**config.mk**
```make
export PLATFORM = ihp-sg13g2
export DESIGN_NAME = i2c_txn_scheduler
export DESIGN_NICKNAME = d
export VERILOG_FILES = /design/src/rtl/i2c_txn_scheduler.sv
export SDC_FILE = /design/constraint.sdc
export NUM_CORES = 1
export LEC_CHECK = 0
export ABC_AREA = 1
export BUFFER_PORTS_ARGS = -buffer_cell sg13g2_buf_2
export CAP_MARGIN = 25
export CORE_AREA = 18 18 176 179
export DETAILED_ROUTE_END_ITERATION = 6
export DIE_AREA = 0 0 194 197
export HOLD_SLACK_MARGIN = 0.06
export PLACE_DENSITY = 0.81
export SYNTH_ARGS = -nofsm -noshare
export SYNTH_HDL_FRONTEND = slang
export SYNTH_SLANG_ARGS = --single-unit
export TNS_END_PERCENT = 5
```
**constraint.sdc**
```tcl
create_clock -name clk -period 3.3 [get_ports clk]
set_input_delay 0.33 -clock clk [delete_from_list [all_inputs] [get_ports clk]]
set_output_delay 0.33 -clock clk [all_outputs]
set_load 0.02 [all_outputs]
```
**src/rtl/i2c_txn_scheduler.sv**
```systemverilog
`default_nettype none
// =============================================================================
// Module   : i2c_txn_scheduler
// Brief    : Round-robin arbiter and command sequencer sharing one byte-level
//            I2C master engine between NUM_REQ register-access clients.
//            Optional macro I2C_TIMEOUT_EN adds a per-command watchdog.
// Revision : 1.0
// =============================================================================
module i2c_txn_scheduler #(
    parameter int NUM_REQ     = 4,
    parameter int TIMEOUT_CYC = 4096
) (
    input  logic                  clk,
    input  logic                  rst,
    input  logic [NUM_REQ-1:0]    req_valid,
    input  logic [NUM_REQ-1:0]    req_rw,
    input  logic [7*NUM_REQ-1:0]  req_dev,
    input  logic [8*NUM_REQ-1:0]  req_reg,
    input  logic [2*NUM_REQ-1:0]  req_len,
    input  logic [32*NUM_REQ-1:0] req_wdata,
    output logic [NUM_REQ-1:0]    req_done,
    output logic                  req_err,
    output logic [31:0]           rdata,
    output logic                  busy,
    output logic                  cmd_valid,
    input  logic                  cmd_ready,
    output logic [2:0]            cmd_op,
    output logic [7:0]            cmd_byte,
    input  logic                  rsp_valid,
    input  logic                  rsp_nack,
    input  logic [7:0]            rsp_byte,
    output logic                  timeout
);

    localparam int c_GW = $clog2(NUM_REQ);

    localparam logic [2:0] c_OP_START  = 3'd0;
    localparam logic [2:0] c_OP_RSTART = 3'd1;
    localparam logic [2:0] c_OP_WRITE  = 3'd2;
    localparam logic [2:0] c_OP_RACK   = 3'd3;
    localparam logic [2:0] c_OP_RNACK  = 3'd4;
    localparam logic [2:0] c_OP_STOP   = 3'd5;

    typedef enum logic [3:0] {
        S_IDLE   = 4'd0,
        S_START  = 4'd1,
        S_DEVW   = 4'd2,
        S_REG    = 4'd3,
        S_WDATA  = 4'd4,
        S_RSTART = 4'd5,
        S_DEVR   = 4'd6,
        S_RDATA  = 4'd7,
        S_STOP   = 4'd8,
        S_DONE   = 4'd9
    } state_t;

    state_t          r_state;
    logic [c_GW-1:0] r_rr;
    logic [c_GW-1:0] r_gnt;
    logic [6:0]      r_dev;
    logic [7:0]      r_reg;
    logic            r_rw;
    logic [1:0]      r_len;
    logic [31:0]     r_wdata;
    logic [1:0]      r_cnt;
    logic            r_err;
    logic            r_outst;

    logic [c_GW-1:0] w_gnt;
    logic            w_any;
    logic [1:0]      w_cnt_inc;
    logic [7:0]      w_wbyte;
    logic            w_is_wr;
    logic            w_tmo_hit;

    // Search starts at the round-robin pointer; the lowest offset wins.
    always_comb begin
        int k;
        w_any = 1'b0;
        w_gnt = '0;
        k     = 0;
        for (int i = NUM_REQ - 1; i >= 0; i--) begin
            k = int'(r_rr) + i;
            if (k >= NUM_REQ) k = k - NUM_REQ;
            if (req_valid[k]) begin
                w_any = 1'b1;
                w_gnt = c_GW'(k);
            end
        end
    end

    assign w_cnt_inc = r_cnt + 2'd1;
    assign w_wbyte   = r_wdata[{w_cnt_inc, 3'b000} +: 8];
    assign w_is_wr   = r_state inside {S_DEVW, S_REG, S_WDATA, S_DEVR};

`ifdef I2C_TIMEOUT_EN
    logic [15:0] r_tmo_cnt;
    logic        w_waiting;
    logic        w_progress;

    assign w_waiting  = cmd_valid | r_outst;
    assign w_progress = (cmd_valid & cmd_ready) | (r_outst & rsp_valid);
    assign w_tmo_hit  = w_waiting & ~w_progress & (r_tmo_cnt == 16'(TIMEOUT_CYC - 1));

    always_ff @(posedge clk or posedge rst) begin
        if (rst) begin
            r_tmo_cnt <= '0;
        end else if (!w_waiting || w_progress || w_tmo_hit) begin
            r_tmo_cnt <= '0;
        end else begin
            r_tmo_cnt <= r_tmo_cnt + 16'd1;
        end
    end
`else
    assign w_tmo_hit = 1'b0;
`endif

    always_ff @(posedge clk or posedge rst) begin
        if (rst) begin
            r_state   <= S_IDLE;
            r_rr      <= '0;
            r_gnt     <= '0;
            r_dev     <= '0;
            r_reg     <= '0;
            r_rw      <= 1'b0;
            r_len     <= '0;
            r_wdata   <= '0;
            r_cnt     <= '0;
            r_err     <= 1'b0;
            r_outst   <= 1'b0;
            req_done  <= '0;
            req_err   <= 1'b0;
            rdata     <= '0;
            busy      <= 1'b0;
            cmd_valid <= 1'b0;
            cmd_op    <= c_OP_START;
            cmd_byte  <= '0;
            timeout   <= 1'b0;
        end else begin
            req_done <= '0;
            req_err  <= 1'b0;
            timeout  <= 1'b0;
            if (cmd_valid && cmd_ready) begin
                cmd_valid <= 1'b0;
                r_outst   <= 1'b1;
            end
            if (w_tmo_hit) begin
                // Engine presumed hung, so no STOP is attempted.
                timeout         <= 1'b1;
                cmd_valid       <= 1'b0;
                r_outst         <= 1'b0;
                req_done[r_gnt] <= 1'b1;
                req_err         <= 1'b1;
                busy            <= 1'b0;
                r_state         <= S_DONE;
            end else begin
                case (r_state)
                    S_IDLE: begin
                        if (w_any) begin
                            r_gnt     <= w_gnt;
                            r_rw      <= req_rw[w_gnt];
                            r_dev     <= req_dev[7*int'(w_gnt) +: 7];
                            r_reg     <= req_reg[8*int'(w_gnt) +: 8];
                            r_len     <= req_len[2*int'(w_gnt) +: 2];
                            r_wdata   <= req_wdata[32*int'(w_gnt) +: 32];
                            r_err     <= 1'b0;
                            r_cnt     <= '0;
                            rdata     <= '0;
                            busy      <= 1'b1;
                            cmd_valid <= 1'b1;
                            cmd_op    <= c_OP_START;
                            cmd_byte  <= '0;
                            r_state   <= S_START;
                        end
                    end
                    S_DONE: begin
                        r_rr    <= (r_gnt == c_GW'(NUM_REQ - 1)) ? '0 : r_gnt + 1'b1;
                        r_state <= S_IDLE;
                    end
                    default: begin
                        if (r_outst && rsp_valid) begin
                            r_outst   <= 1'b0;
                            cmd_valid <= 1'b1;
                            if (w_is_wr && rsp_nack) begin
                                r_err    <= 1'b1;
                                cmd_op   <= c_OP_STOP;
                                cmd_byte <= '0;
                                r_state  <= S_STOP;
                            end else begin
                                case (r_state)
                                    S_START: begin
                                        cmd_op   <= c_OP_WRITE;
                                        cmd_byte <= {r_dev, 1'b0};
                                        r_state  <= S_DEVW;
                                    end
                                    S_DEVW: begin
                                        cmd_op   <= c_OP_WRITE;
                                        cmd_byte <= r_reg;
                                        r_state  <= S_REG;
                                    end
                                    S_REG: begin
                                        if (r_rw) begin
                                            cmd_op   <= c_OP_RSTART;
                                            cmd_byte <= '0;
                                            r_state  <= S_RSTART;
                                        end else begin
                                            cmd_op   <= c_OP_WRITE;
                                            cmd_byte <= r_wdata[7:0];
                                            r_cnt    <= '0;
                                            r_state  <= S_WDATA;
                                        end
                                    end
                                    S_WDATA: begin
                                        if (r_cnt == r_len) begin
                                            cmd_op   <= c_OP_STOP;
                                            cmd_byte <= '0;
                                            r_state  <= S_STOP;
                                        end else begin
                                            r_cnt    <= w_cnt_inc;
                                            cmd_op   <= c_OP_WRITE;
                                            cmd_byte <= w_wbyte;
                                        end
                                    end
                                    S_RSTART: begin
                                        cmd_op   <= c_OP_WRITE;
                                        cmd_byte <= {r_dev, 1'b1};
                                        r_state  <= S_DEVR;
                                    end
                                    S_DEVR: begin
                                        r_cnt    <= '0;
                                        cmd_op   <= (r_len == 2'd0) ? c_OP_RNACK : c_OP_RACK;
                                        cmd_byte <= '0;
                                        r_state  <= S_RDATA;
                                    end
                                    S_RDATA: begin
                                        rdata[{r_cnt, 3'b000} +: 8] <= rsp_byte;
                                        if (r_cnt == r_len) begin
                                            cmd_op   <= c_OP_STOP;
                                            r_state  <= S_STOP;
                                        end else begin
                                            r_cnt  <= w_cnt_inc;
                                            cmd_op <= (w_cnt_inc == r_len) ? c_OP_RNACK : c_OP_RACK;
                                        end
                                        cmd_byte <= '0;
                                    end
                                    S_STOP: begin
                                        cmd_valid       <= 1'b0;
                                        req_done[r_gnt] <= 1'b1;
                                        req_err         <= r_err;
                                        busy            <= 1'b0;
                                        r_state         <= S_DONE;
                                    end
                                    default: begin
                                        cmd_valid <= 1'b0;
                                        r_state   <= S_IDLE;
                                    end
                                endcase
                            end
                        end
                    end
                endcase
            end
        end
    end

endmodule
`default_nettype wire

```
Yosys cells after proc, flatten, opt, wreduce, memory -nomap -nowiden
Index checks and enable logic that the tools add are counted.

Register bits: 112. Input bits: 217.

$mul: 1. Shifts and indexed selects: 7. Multiplexer cells: 92. Add/subtract/negate cells: 10. Magnitude comparators: 11. Bitwise operators: 1. Reduce and logical (&&, ||, !) cells: 28. Eq/ne operators: 17.

Operators by type and width (count): 32-bit 2-to-1 mux (8); 32-bit by 4-bit < comparator with 1-bit output, second input constant (4); 128-bit by 8-bit variable part select with 32-bit output (1); 32-bit one-hot mux with 2 select lines (1); 32-bit by 6-bit variable part select with 8-bit output (2); 8-bit one-hot mux with 6 select lines (1); 8-bit 2-to-1 mux (5); 1-bit 2-to-1 mux (34); 32-bit bitwise mux (1); 4-bit 2-to-1 mux (8); 8-bit by 7-bit variable shift with 32-bit output, first input constant (1); 8-bit by 7-bit variable part select with 32-bit output (1); 4-bit one-hot mux with 7 select lines (1); 28-bit by 6-bit variable part select with 7-bit output (1); 2-bit 2-to-1 mux (11); 3-bit 2-to-1 mux (7); 4-bit by 3-bit equality test with 1-bit output, second input constant (4); 8-bit one-hot mux with 2 select lines (1); 3-bit one-hot mux with 5 select lines (1); 4-bit AND reduction (3); 3-bit by 3-bit subtractor with 4-bit output, second input constant (3); 1-bit binary-select mux with 2-bit select (5); 5-bit AND reduction (2); 3-bit >= comparator, second input constant (3); 40 further kinds (58).

Depth between registers and ports, before layout
Gate-level depths: netlist (run 1).

Word-level depth: 12. Mapped depth: 17. Gate-level depth less buffers: 14.

Worst setup path after synthesis (run 1)
No wires, ideal clock.

Path type: input -> register. Start: input req_valid[2]. End: register rdata[0]. Cell stages on the path: 11. Arrival: 1.218 ns. Setup slack: 1.952 ns. Path buffers: 1. Required time: 3.171 ns. Cell sequence: nor2_1 nor2_1 nor2_1 a21oi_2 nor2b_1 nor2_2 nand2_2 nor2_2 buf_8 nand3_1 o21ai_1.

Cells in the longest elaborated chain, start to end: 9.

RTL lines: start: declaration (line 15) `input logic [NUM_REQ-1:0] req_valid,`; 1-bit binary-select mux with 2-bit select (line 85) `if (req_valid[k]) begin`; 1-bit 2-to-1 mux (not written as such) (2 in a row) (line 85); 1-bit 2-to-1 mux (3 in a row) (line 85); 1-bit 2-to-1 mux (*) (line 85); 2-bit inequality test (no source line) (*); 5-bit AND reduction (no source line) (*); end signal: indexed assignment (line 236) `rdata[{r_cnt, 3'b000} +: 8] <= rsp_byte;`; end: declaration (line 23) `output logic [31:0] rdata,`.

Mark *: on every way between the ends. The rest lies on a longest branch, timed or not. The select of a mux whose other input is x is not followed. A chain may end at the register's enable or synchronous reset.

Final worst setup path (run 1)
Start: register r_rr[0]. End: register r_wdata[18].

Cells in the longest elaborated chain, start to end: 11.

RTL lines: start: declaration (line 58) `logic [c_GW-1:0] r_rr;`; start signal: assignment (line 177) `r_rr <= (r_gnt == c_GW'(NUM_REQ - 1)) ? '0 : r_gnt + 1'b1;`; 2-bit by 2-bit adder with 3-bit output (line 83) `k = int'(r_rr) + i;`; 3-bit by 3-bit subtractor with 4-bit output or 3-bit >= comparator (tied branches) (line 84) `if (k >= NUM_REQ) k = k - NUM_REQ;`; 32-bit 2-to-1 mux (line 84); 1-bit binary-select mux with 2-bit select (line 85); 1-bit 2-to-1 mux (not written as such) (2 in a row) (line 85); 2-bit 2-to-1 mux or 1-bit 2-to-1 mux (tied branches) (4 in a row) (line 85); 128-bit by 8-bit variable part select with 32-bit output or 2-bit AND reduction (tied branches); end signal: assignment (line 165) `r_wdata <= req_wdata[32*int'(w_gnt) +: 32];`; end: declaration (line 64) `logic [31:0] r_wdata;`.

Several ways; a longest one is shown, not always the timed one. The select of a mux whose other input is x is not followed.

==> out/metrics.sh, run 1 <==
RUN_STATUS='complete, but fails checks'
FAILED_CHECKS='fanout limit'
VDD.IR_DROP.WORST_mV=8.47
DRT-TOTAL-WL_MM=31.7
MAX-CAP-VIOLATIONS=0
LARGEST_CLOCK_SKEW_IN_THE_FINAL_DESIGN_PS=9.37
WELL_TAP_CELL_COUNT=0
GRT_PASS1_WL_MM=48.1
SYNTHTOLAYOUTAREAGROWTH_PCT=25.8
FINAL_ANTENNA_NET_COUNT=0
WORST_SLEW_PIN_SLEW_PS=399
YOSYSWARNINGS=1
CLKTRANSATPATHREGS_PS=30
CTS_BUFFERS=17
P_PER_AREA_mW_PER_MM2=433
FANOUT_VIOLATIONS=1
GP_CONGESTION=0.617
FINAL.SETUP.TNS_PS=0
GRT_ANTENNA_BEFORE_REPAIR=0
CRITICAL-PATH-SLOWEST-CELL='sg13g2_nand2_1'
GRT_PASS1_VIAS=7502
CTS_RESIZED=0
TIMING.CRITICAL_PATH.FROM_TYPE='flip-flop'
CTS_HOLD_BUFFERS=0
CTS.HTREE.LEVELS=4
ENDPOINT_KIND='flip-flop'
PORTBUFFERS=266
NFILLCELLS=1360
CRITICAL_PATH_PEAK_FANOUT=8
CTS.ROOT.BUFFER_CELL='sg13g2_buf_8'
WORST_PATH_LARGEST_CELL_DELAY_PS=290
HOLD_VIOL=0
HOLD_CLASS='in -> reg'
FP.COREAREA_MM2=0.0250
POST_DRT_WL_PER_CELL_UM=24.4
CTS_BUFFER_DEPTH=2
NUM_ANTENNA_CELLS=0
FINALCOREUTILIZATION_PCT=64.2
CRITICAL_PATH_ARRIVAL_PS=2720
FINAL_LAYOUT_SIZE_SUFFIX_GT1_SHARE_PCT=23.4
RSZ0062_AT_GRT='no'
SETUP.WORST_PATH.CLASS='reg -> reg'
IO_PINS=268
SYNTH.CELL_AREA_MM2=0.0127
WORST_PATH_TOP_CELL_FAMILY_BY_DELAY='buffers and inverters'
DIE-AREA_MM2=0.0382
TIMING.MAX_SLEW.REL_SLACK_PCT=84.1
CRIT_REQUIRED_PS=3470
CTS_TREE='done'
LAYOUT_TOP_REGISTERS='r_wdata: 32 flops, rdata: 32 flops'
POST-ROUTE-WORST-SETUP-SLACK_PS=757
WORST-PATH-BUF-INV=7
GRT_USAGE_PCT=10.8
FIN_NETS=1520
DRT_DRC_VIOLATIONS_LEFT=0
FP-ROW-COUNT=42
FIRST_ITER_VIOLATIONS=485
MAX_FREQ_MHz=393
TIME_THE_WORST_PATH_NEEDS_WITH_I_O_DELAYS_AND_SETUP_PS=2540
FINAL_MIN_PERIOD_OVER_CLOCK_PERIOD_PCT=77.1
CLKLATENCYLATEPIN_PS=300
YOSYS_MOST_USED_DFF='sg13g2_dfrbpq_1'
STARTING_DENSITY_OF_THE_CORE_PCT=51.0
TRITONCTS_NUM_SINKS=112
SYN-INSTANCE-COUNT=988
SYNTH.YOSYS.SEQ_AREA_SHARE_PCT=43.0
FINAL-SETUP-VIOL-COUNT=0
ROUTED-VIA-COUNT=7343
DIE_H_UM=197
DRT_PASS1_ITERATIONS=5
YOSYS.CELL_TYPES.COUNT=27
AREA_OF_COMBINATIONAL_CELLS_WITH_MULTIPLE_INPUTS_MM2=0.00620
STORAGE_ELEMENT_AREA_MM2=0.00549
WORSTPATHCELLLIST='buf_1 > inv_2 > nand2_1 > nand2_1 > nand2_1 > nand2_1 > nand2_1 > nand3_1 > nand2_1 > buf_1 > buf_1 > buf_1 > buf_1 > buf_1 > nor2_1 > nor2_1 > o21ai_1 > nand3_1'
DP_HPWL_MM=26.7
SYN_AVG_CELL_AREA_UM2=12.9
DIE_W_UM=194
REPORT.FINAL.SLEW_VIOL_COUNT=0
POSTSYNTHNETCOUNT=1205
SYNTH.FF_LATCH_COUNT=112
TOTAL_LEAKAGE_POWER_nW=652
FINAL.HOLD.WORST_SLACK_PS=223
POST_PLACE_WORST_SLACK_PS=820
CTS_SETUP_BUFFERS=0
VIASPERCELL=5.64
RRSETUPSLACK_PS=760
GR-TOTAL-OVERFLOW=0
GRT_START_MAX_NET_PINS=17
==> worst register-to-register path: stages, from the launching register on <==
cell	delay (ps)
sg13g2_dfrbpq_1	230
sg13g2_buf_1	170
sg13g2_inv_2	70
sg13g2_nand2_1	40
sg13g2_nand2_1	90
sg13g2_nand2_1	80
sg13g2_nand2_1	60
sg13g2_nand2_1	60
sg13g2_nand3_1	230
sg13g2_nand2_1	290
sg13g2_buf_1	210
sg13g2_buf_1	160
sg13g2_buf_1	170
sg13g2_buf_1	170
sg13g2_buf_1	170
sg13g2_nor2_1	60
sg13g2_nor2_1	70
sg13g2_o21ai_1	60
sg13g2_nand3_1	40
==> kinds of logic (layout without fill, tap and decap cells) <==
kind of cell           Yosys count  after routing  synth area share, %
buffers and inverters          157            470                 8.25
multiplexers                     1              1                0.142
flip-flops                     112            112                 43.0
XOR/XNOR                         4              4                0.455
AND/OR/NAND/NOR                580            580                 38.1
AO/OA/AOI/OAI                  133            133                 9.96
other                            1              1               0.0569
==> Yosys cell counts (2+ instances only) <==
master             n  area share [%]
sg13g2_a21o_1      3            0.30
sg13g2_a21oi_1    23             1.6
sg13g2_a21oi_2     3            0.34
sg13g2_a22oi_1    20             1.7
sg13g2_buf_1      30             1.7
sg13g2_buf_2      21             1.5
sg13g2_buf_4       2            0.23
sg13g2_buf_8       2            0.37
sg13g2_dfrbpq_1  112              43
sg13g2_inv_1      95             4.1
sg13g2_inv_2       7            0.40
sg13g2_nand2_1   163             9.3
sg13g2_nand2_2     7            0.60
sg13g2_nand2b_1  141              10
sg13g2_nand3_1   173              12
sg13g2_nand4_1     2            0.17
sg13g2_nor2_1     78             4.4
sg13g2_nor2_2      3            0.26
sg13g2_nor2b_1     3            0.21
sg13g2_nor3_1      8            0.57
sg13g2_o21ai_1    84             6.0
sg13g2_xnor2_1     3            0.34
==> power by group <==
group	switching, mW	internal [mW]	total [mW]
Combinational	1.90	1.07	2.97
Sequential	0.236	2.65	2.89
Clock	0.366	0.725	1.09
==> final cells by class <==
type | count | area share, %
Multi-Input combinational cell | 718 | 38.7
Sequential cell | 112 | 34.2
Timing Repair Buffer | 351 | 18.9
Clock buffer | 17 | 4.67
Inverter | 102 | 3.54
Tie cell | 1 | 0.0452
==> stage by stage <==
| stage | area [um2] | cells | total power, mW |
|---|---|---|---|
| global placement | 15300 | 1284 | 5.80 |
| CTS | 16000 | 1301 | 6.97 |
| detailed placement | 15300 | 1284 | 5.86 |
| global route | 16000 | 1301 | 7.44 |
| finish | 16000 | 1301 | 6.95 |
| floorplan | 12700 | 988 | 4.98 |
==> final timing paths <==
path,start,endpoint,cells past startpoint
min reg2reg,r_err,req_err,2
min,rsp_byte[0],rdata[16],3
min in group asynchronous,rst,rdata[7],2
max in group asynchronous,rst,rdata[18],6
max reg2reg,r_rr[0],r_wdata[18],18
max,r_rr[0],r_wdata[18],18
==> per-layer routing <==
| layer | GRT usage (%) | up-vias | routed length, um |
|---|---|---|---|
| Metal5 | 0 | - | 25 |
| Metal1 | - | 3913 | - |
| Metal2 | 26.3 | 3234 | 16400 |
| Metal4 | 0.182 | 4 | 1220 |
| Metal3 | 17.5 | 192 | 14100 |
==> cell usage in the layout (no fill, tap or decap), drive strengths merged <==
| cell | netlist | routed |
|---|---|---|
| buf | 55 | 368 |
| nand3 | 173 | 173 |
| nand2 | 170 | 170 |
| nand2b | 141 | 141 |
| dfrbpq | 112 | 112 |
| inv | 102 | 102 |
| o21ai | 84 | 84 |
| nor2 | 81 | 81 |
| a21oi | 26 | 26 |
| a22oi | 20 | 20 |
| nor3 | 9 | 9 |
| xnor2 | 3 | 3 |
| nor2b | 3 | 3 |
| a21o | 3 | 3 |
| nand4 | 2 | 2 |
| xor2 | 1 | 1 |
| nand3b | 1 | 1 |
| mux2 | 1 | 1 |
| tielo | 1 | 1 |
Note: power is estimated with default switching activity, not from simulation.
==> run 2, diff against run 1 <==
--- a/config.mk
+++ b/config.mk
@@ -8,11 +8,11 @@
 export ABC_AREA = 1
 export BUFFER_PORTS_ARGS = -buffer_cell sg13g2_buf_2
 export CAP_MARGIN = 25
-export CORE_AREA = 18 18 176 179
+export CORE_AREA = 18 18 184 187
 export DETAILED_ROUTE_END_ITERATION = 6
-export DIE_AREA = 0 0 194 197
+export DIE_AREA = 0 0 202 205
 export HOLD_SLACK_MARGIN = 0.06
-export PLACE_DENSITY = 0.81
+export PLACE_DENSITY = 0.78
 export SYNTH_ARGS = -nofsm -noshare
 export SYNTH_HDL_FRONTEND = slang
 export SYNTH_SLANG_ARGS = --single-unit
==> constraint.sdc (replaced) <==
create_clock -name clk -period 2.1 [get_ports clk]
set_input_delay 0.21 -clock clk [delete_from_list [all_inputs] [get_ports clk]]
set_output_delay 0.21 -clock clk [all_outputs]
set_load 0.02 [all_outputs]
==> run 2 against run 1 <==
  * The run still ends with fanout limit unresolved
  * Global-route usage decreased by 0.13 points
  * Register-to-register slack got worse by 560 ps
  * Worst hold slack got worse by 130 ps
  * Critical endpoint is now rdata[24]
  * Largest power group unchanged
==> out/metrics.sh, run 2 (synthesized netlist as in run 1, its figures left out) <==
TIME_THE_WORST_PATH_NEEDS_WITH_I_O_DELAYS_AND_SETUP_PS=1910  # was 2540 ps
FINAL.SETUP.TNS_PS=0  # unchanged
GRT_USAGE_PCT=10.7  # was 10.8%
PATH_COMMON_CELL='sg13g2_nand2_2'
CRITICAL_PATH_PEAK_FANOUT=7  # was 8
MAX-CAP-VIOLATIONS=0  # unchanged
TOTAL_LEAKAGE_POWER_nW=797  # was 652 nW
VDD.IR_DROP.WORST_mV=24.1  # was 8.47 mV
FINAL-SETUP-VIOL-COUNT=0  # unchanged
TIMING.MAX_SLEW.REL_SLACK_PCT=83.8  # was 84.1%
CTS_BUFFERS=17  # unchanged
CRITICAL_PATH_ARRIVAL_PS=2070  # was 2720 ps
GRT_PASS1_WL_MM=50.8  # was 48.1 mm
FIN_NETS=1525  # was 1520
RRSETUPSLACK_PS=190  # was 760 ps
FINAL_ANTENNA_NET_COUNT=0  # unchanged
LAYOUT.CELLS.MOST_COMMON='sg13g2_buf_2'  # unchanged
POST_DRT_WL_PER_CELL_UM=25.7  # was 24.4 um
DRT_PASS1_ITERATIONS=5  # unchanged
ROUTED-VIA-COUNT=7430  # was 7343
NUM_ANTENNA_CELLS=0  # unchanged
CTS_BUFFER_DEPTH=2  # unchanged
CTS_TREE='done'  # unchanged
TRITONCTS_NUM_SINKS=112  # unchanged
DIE-AREA_MM2=0.0414  # was 0.0382 mm2
STARTING_DENSITY_OF_THE_CORE_PCT=46.3  # was 51.0%
CLKLATENCYLATEPIN_PS=300  # about the same
SYNTHTOLAYOUTAREAGROWTH_PCT=26.6  # was 25.8%
WELL_TAP_CELL_COUNT=0  # unchanged
DP_HPWL_MM=28.2  # was 26.7 mm
IO_PINS=268  # unchanged
CRIT_REQUIRED_PS=2260  # was 3470 ps
FAILED_CHECKS='fanout limit'  # unchanged
DIE_W_UM=202  # was 194 um
ENDPOINT_KIND='flip-flop'  # unchanged
FANOUT_VIOLATIONS=1  # unchanged
LARGEST_CLOCK_SKEW_IN_THE_FINAL_DESIGN_PS=6.64  # was 9.37 ps
PORTBUFFERS=266  # unchanged
SETUP.WORST_PATH.CLASS='reg -> reg'  # unchanged
CTS.ROOT.BUFFER_CELL='sg13g2_buf_8'  # unchanged
GR-TOTAL-OVERFLOW=0  # unchanged
VIASPERCELL=5.69  # was 5.64
REPORT.FINAL.SLEW_VIOL_COUNT=0  # unchanged
RUN_STATUS='complete, but fails checks'  # unchanged
CRITICAL-PATH-SLOWEST-CELL='sg13g2_a21oi_1'  # was sg13g2_nand2_1
TIMING.CRITICAL_PATH.FROM_TYPE='flip-flop'  # unchanged
FINAL_LAYOUT_SIZE_SUFFIX_GT1_SHARE_PCT=24.3  # was 23.4%
DIE_H_UM=205  # was 197 um
FP.COREAREA_MM2=0.0275  # was 0.0250 mm2
FINALCOREUTILIZATION_PCT=58.6  # was 64.2%
POSTLAYOUTCELLAREA_MM2=0.0161  # was 0.0160 mm2
PLACEMENT.CELL_AREA_MM2=0.0154  # was 0.0153 mm2
HOLD_CLASS='in -> reg'  # unchanged
FINAL_MIN_PERIOD_OVER_CLOCK_PERIOD_PCT=90.8  # was 77.1%
MAX_FREQ_MHz=524  # was 393 MHz
HOLD_VIOL=0  # unchanged
CTS.HTREE.LEVELS=4  # unchanged
GRT_ANTENNA_BEFORE_REPAIR=0  # unchanged
GP_CONGESTION=0.604  # was 0.617
REPORT.POWER.TOTAL_mW=11.1  # was 6.95 mW
WORSTHOLDSTART='rsp_byte[1]'  # was rsp_byte[0]
DRT_DRC_VIOLATIONS_LEFT=0  # unchanged
P_PER_AREA_mW_PER_MM2=689  # was 433 mW/mm2
GRT_START_MAX_NET_PINS=17  # unchanged
WORST_PATH_LARGEST_CELL_DELAY_PS=260  # was 290 ps
CLKTRANSATPATHREGS_PS=30  # about the same
LAYOUT_COMMON_CELLS='275 x sg13g2_buf_2, 173 x sg13g2_nand3_1, 163 x sg13g2_nand2_1'  # was 266 x sg13g2_buf_2, 173 x sg13g2_nand3_1, 163 x sg13g2_nand2_1
WORSTPATHCELLLIST='nor3_2 > nand2_2 > a21oi_2 > nor2b_1 > nor2_2 > nand2_2 > a21oi_1 > buf_1 > nand3_1 > o21ai_1'  # was buf_1 > inv_2 > nand2_1 > nand2_1 > nand2_1 > nand2_1 > nand2_1 > nand3_1 > nand2_1 > buf_1 > buf_1 > buf_1 > buf_1 > buf_1 > nor2_1 > nor2_1 > o21ai_1 > nand3_1
RSZ0062_AT_GRT='no'  # unchanged
LAYOUT_TOP_REGISTERS='r_wdata: 32 flops, rdata: 32 flops'  # unchanged
FIRST_ITER_VIOLATIONS=415  # was 485
WORSTREG2REGSTART='r_state[0]'  # was r_rr[0]
GRT_PASS1_VIAS=7565  # was 7502
DRT-TOTAL-WL_MM=33.6  # was 31.7 mm
FP-ROW-COUNT=44  # was 42
WORST_SLEW_PIN_SLEW_PS=406  # was 399 ps
WORST_SETUP_PATH_STARTPOINT='r_state[0]'  # was r_rr[0]
run 2: worst max-delay path: cells and delay by family (launching register included):
kind	cells	cell delay, ps
AO/OA/AOI/OAI	3	490
AND/OR/NAND/NOR	6	870
flip-flops	1	230
buffers and inverters	1	180
run 2: final timing paths:
| kind | cells after the start | end |
|---|---|---|
| max in group asynchronous | 5 | rdata[26] |
| worst min-delay path | 3 | rdata[17] |
| worst max register to register | 10 | rdata[24] |
| worst max-delay path | 10 | rdata[24] |
| worst min register to register | 2 | req_err |
| min in group asynchronous | 2 | r_wdata[4] |
run 2: cell type report:
| cell class | instances | area [um2] |
|---|---|---|
| Clock buffer | 17 | 749 |
| Fill cell | 1597 | 11400 |
| Inverter | 102 | 570 |
| Multi-Input combinational cell | 718 | 6210 |
| Sequential cell | 112 | 5490 |
| Tie cell | 1 | 7.26 |
| Timing Repair Buffer | 356 | 3120 |
run 2: timing repair:
item,in CTS,in global routing
hold buffers,0,0
gates resized for setup,0,2
endpoints found under the hold margin,0,0
endpoints found under the setup margin,0,4
setup buffers,0,0
run 2: metrics by stage:
step	cells	hold WS (ps)	setup slack, ps
after global routing	1306	68.3	0.567
after CTS	1306	70.7	197
after global placement	1289	265	260
after detailed placement	1289	267	204
final	1306	97.0	193
after floorplan	988	255	701
run 2: routing by layer:
metal   part of all wire (%)  routed length (um)  GRT usage, %
Metal4                   5.0                1660         0.293
Metal2                    51               17200          27.0
Metal3                    44               14700          16.7
Metal5                 0.077                  26             0
run 2: report_power, final:
group          internal, mW  switching (mW)  total, mW
clock                  1.14           0.576       1.72
sequential             4.17           0.371       4.54
combinational          1.79            3.08       4.87
==> run 3, diff against run 2 <==
--- a/config.mk
+++ b/config.mk
@@ -13,6 +13,7 @@
 export DIE_AREA = 0 0 202 205
 export HOLD_SLACK_MARGIN = 0.06
 export PLACE_DENSITY = 0.78
+export SETUP_SLACK_MARGIN = 0.2
 export SYNTH_ARGS = -nofsm -noshare
 export SYNTH_HDL_FRONTEND = slang
 export SYNTH_SLANG_ARGS = --single-unit
==> run 3 against run 2 <==
  * The flow still finishes with violations (fanout limit)
  * Register-to-register slack improved by 50 ps
  * Power rose by 0.41%
  * Count of clock-buffer cells in the layout unchanged
  * Non-clock buffer count increased by 3
  * Clock skew barely moved
  * Sequential cell count is the same
  * Setup slack improved by 52 ps
  * Core utilization grew 0.18 points
  * Global-route usage about the same
  * Critical path type unchanged
  * Largest power group unchanged
  * Highest routed layer unchanged
==> out/metrics.sh, run 3 (synthesized netlist as in run 1, its figures left out) <==
RUN_STATUS='complete, but fails checks'  # unchanged
FAILED_CHECKS='fanout limit'  # unchanged
DP_HPWL_MM=28.2  # unchanged
HOLDPATHSTAGES=3  # unchanged
IO_PINS=268  # unchanged
SWITCH_SHARE_PCT=36.2  # about the same
CLKTRANSATPATHREGS_PS=30  # about the same
WORST_PATH_LARGEST_CELL_DELAY_PS=230  # was 260 ps
DIE-AREA_MM2=0.0414  # unchanged
DP.CELLS=1289  # unchanged
WELL_TAP_CELL_COUNT=0  # unchanged
RSZ0062_AT_GRT='yes'  # was no
DRT_PASS1_ITERATIONS=5  # unchanged
SYNTHTOLAYOUTAREAGROWTH_PCT=27.0  # was 26.6%
FF2FF_PATH_DEPTH=10  # unchanged
CRITICAL_PATH.REG2REG.ENDPOINT='rdata[22]'  # was rdata[24]
METAL2_LENGTH_MM=17.5  # was 17.2 mm
TIMING.CRITICAL_PATH.FROM_TYPE='flip-flop'  # unchanged
CTS_TREE='done'  # unchanged
NUM_ANTENNA_CELLS=0  # unchanged
TRITONCTS_NUM_SINKS=112  # unchanged
LAYOUT_COMMON_CELLS='283 x sg13g2_buf_2, 173 x sg13g2_nand3_1, 161 x sg13g2_nand2_1'  # was 275 x sg13g2_buf_2, 173 x sg13g2_nand3_1, 163 x sg13g2_nand2_1
CRITICAL_PATH_PEAK_FANOUT=7  # unchanged
WORST_SLEW_PIN_SLEW_PS=399  # was 406 ps
TIME_THE_WORST_PATH_NEEDS_WITH_I_O_DELAYS_AND_SETUP_PS=1860  # was 1910 ps
TOTAL_LEAKAGE_POWER_nW=795  # was 797 nW
DRT-TOTAL-WL_MM=33.7  # was 33.6 mm
WORSTPATHCELLLIST='nor3_2 > nand2_2 > a21oi_2 > nor2b_1 > nor2_2 > nand2_2 > nor2_2 > buf_2 > nand2_2 > o21ai_1'  # was nor3_2 > nand2_2 > a21oi_2 > nor2b_1 > nor2_2 > nand2_2 > a21oi_1 > buf_1 > nand3_1 > o21ai_1
REPORT.POWER.TOTAL_mW=11.2  # was 11.1 mW
GP_CONGESTION=0.604  # unchanged
FINAL_LAYOUT_SIZE_SUFFIX_GT1_SHARE_PCT=25.1  # was 24.3%
SWITCHING_POWER_mW=4.04  # was 4.02 mW
NFILLCELLS=1592  # was 1597
P_PER_AREA_mW_PER_MM2=690  # was 689 mW/mm2
FIRST_ITER_VIOLATIONS=395  # was 415
METAL3ROUTEDLENGTH_MM=14.7  # about the same
COMBPWRFRAC_PCT=44.0  # was 43.8%
FIN_NETS=1528  # was 1525
GRT_PASS1_VIAS=7569  # was 7565
TIMING.MAX_SLEW.REL_SLACK_PCT=84.1  # was 83.8%
FINAL_MIN_PERIOD_OVER_CLOCK_PERIOD_PCT=88.3  # was 90.8%
ENDPOINT_KIND='flip-flop'  # unchanged
RRSETUPSLACK_PS=240  # was 190 ps
HOLD-PATH-ENDPOINT='rdata[16]'  # was rdata[17]
GRT_START_MAX_NET_PINS=17  # unchanged
LARGEST_CLOCK_SKEW_IN_THE_FINAL_DESIGN_PS=6.68  # was 6.64 ps
STARTING_DENSITY_OF_THE_CORE_PCT=46.3  # unchanged
POST_DRT_WL_PER_CELL_UM=25.7  # about the same
HOLD_VIOL=0  # unchanged
GR-TOTAL-OVERFLOW=0  # unchanged
CTS.ROOT.BUFFER_CELL='sg13g2_buf_8'  # unchanged
MAX_FREQ_MHz=539  # was 524 MHz
FANOUT_VIOLATIONS=1  # unchanged
POWER.SHARE.CLOCK_PCT=15.4  # about the same
MAX-CAP-VIOLATIONS=0  # unchanged
GRT_ANTENNA_BEFORE_REPAIR=0  # unchanged
FINAL.SETUP.TNS_PS=0  # unchanged
SETUP.WORST_PATH.CLASS='reg -> reg'  # unchanged
CRITICAL-PATH-SLOWEST-CELL='sg13g2_dfrbpq_1'  # was sg13g2_a21oi_1
CLKLATENCYLATEPIN_PS=300  # about the same
LAYOUT.CELLS.MOST_COMMON='sg13g2_buf_2'  # unchanged
FINAL.HOLD.WORST_SLACK_PS=93.5  # was 97.0 ps
ROUTED-VIA-COUNT=7426  # was 7430
FINAL_ANTENNA_NET_COUNT=0  # unchanged
DRT_DRC_VIOLATIONS_LEFT=0  # unchanged
FP-ROW-COUNT=44  # unchanged
CRIT_REQUIRED_PS=2260  # about the same
CRITICAL_PATH_ARRIVAL_PS=2020  # was 2070 ps
WORSTHOLDSTART='rsp_byte[0]'  # was rsp_byte[1]
CTS_BUFFERS=17  # unchanged
CTS_BUFFER_DEPTH=2  # unchanged
VDD.IR_DROP.WORST_mV=39.4  # was 24.1 mV
WL_METAL4_MM=1.43  # was 1.66 mm
GRT_USAGE_PCT=10.7  # about the same
DIE_H_UM=205  # unchanged
LAYOUT_TOP_REGISTERS='r_wdata: 32 flops, rdata: 32 flops'  # unchanged
VIASPERCELL=5.67  # was 5.69
FINAL-SETUP-VIOL-COUNT=0  # unchanged
DIE_W_UM=202  # unchanged
STDCELL_COUNT=1309  # was 1306
FP.COREAREA_MM2=0.0275  # unchanged
CTS.HTREE.LEVELS=4  # unchanged
HOLD_CLASS='in -> reg'  # unchanged
PORTBUFFERS=266  # unchanged
WORSTREG2REGSTART='r_state[0]'  # unchanged
SEQUENTIALPOWERSHARE_PCT=40.7  # was 40.8%
REPORT.FINAL.SLEW_VIOL_COUNT=0  # unchanged
PATH_COMMON_CELL='sg13g2_nand2_2'  # unchanged
CELLINTERNALPOWER_mW=7.12  # was 7.10 mW
GRT_PASS1_WL_MM=50.8  # unchanged
[run 3: cell types whose count changed in the layout (fill, tap and decap cells not counted)]
cell / delta
sg13g2_a21oi_1: -1
sg13g2_nand2_2: +2
sg13g2_a21oi_2: +1
sg13g2_nand2_1: -2
sg13g2_buf_2: +8
sg13g2_buf_1: -5
[run 3: metrics by stage]
step / instance area (um2) / setup WS (ps) / utilization [%]
2_1_floorplan: 12800 / 701 / -
3_3_place_gp: 15400 / 260 / 55.9
3_5_place_dp: 15400 / 204 / 55.9
4_1_cts: 16100 / 205 / 58.6
5_1_grt: 16200 / 126 / 58.8
6_report: 16200 / 245 / 58.8
[run 3: timing repair]
| item | in CTS | in global routing |
|---|---|---|
| endpoints found under the setup margin | 1 | 72 |
| hold buffers | 0 | 0 |
| gates resized for setup | 1 | 11 |
| setup buffers | 0 | 3 |
| pin swaps | 0 | 1 |
| gates cloned | 0 | 0 |
[run 3: how the worst max path moves through the flow]
| stage | from | endpoint | slack, ps | cells past startpoint |
|---|---|---|---|---|
| finish | r_state[0] | rdata[22] | 240 | 10 |
| global route | r_rr[0] | rdata[6] | 130 | 12 |
| CTS | r_rr[0] | r_wdata[5] | 210 | 14 |
| detailed placement | r_state[0] | rdata[8] | 200 | 10 |
| global placement | r_state[0] | rdata[8] | 260 | 10 |
| floorplan | rst | busy | 700 | 1 |
[run 3: metal layers]
metal   track usage, %  part of all wire, %  vias up
Metal2            27.0                   52     3305
Metal5               0                0.059        -
Metal1               -                    -     3918
Metal3            16.7                   44      200
Metal4           0.293                  4.2        3
[run 3: critical path: cells and delay by family, from the launching register on]
kind / cells / cell delay, ps
AOI/OAI and AO/OA: 2 / 300
buffers and inverters: 1 / 130
DFF: 1 / 230
and+or+nand+nor: 7 / 1040
[run 3: area by class of cell]
cell class | count | area (um2) | area share (%)
repair buffers | 359 | 3160 | 19.5
tie cells | 1 | 7.26 | 0.0448
flip-flops and latches | 112 | 5490 | 33.9
inverters | 102 | 570 | 3.52
clock buffers | 17 | 749 | 4.63
multi-input cells | 718 | 6220 | 38.4
[run 3: power groups by stage]
stage / sequential (mW) / clock [mW] / combinational, mW
detailed placement: 4.57 / 0 / 4.82
CTS: 4.55 / 1.74 / 4.85
floorplan: 4.56 / 0 / 3.26
global route: 4.61 / 1.81 / 5.52
finish: 4.54 / 1.72 / 4.91
global placement: 4.55 / 0 / 4.73
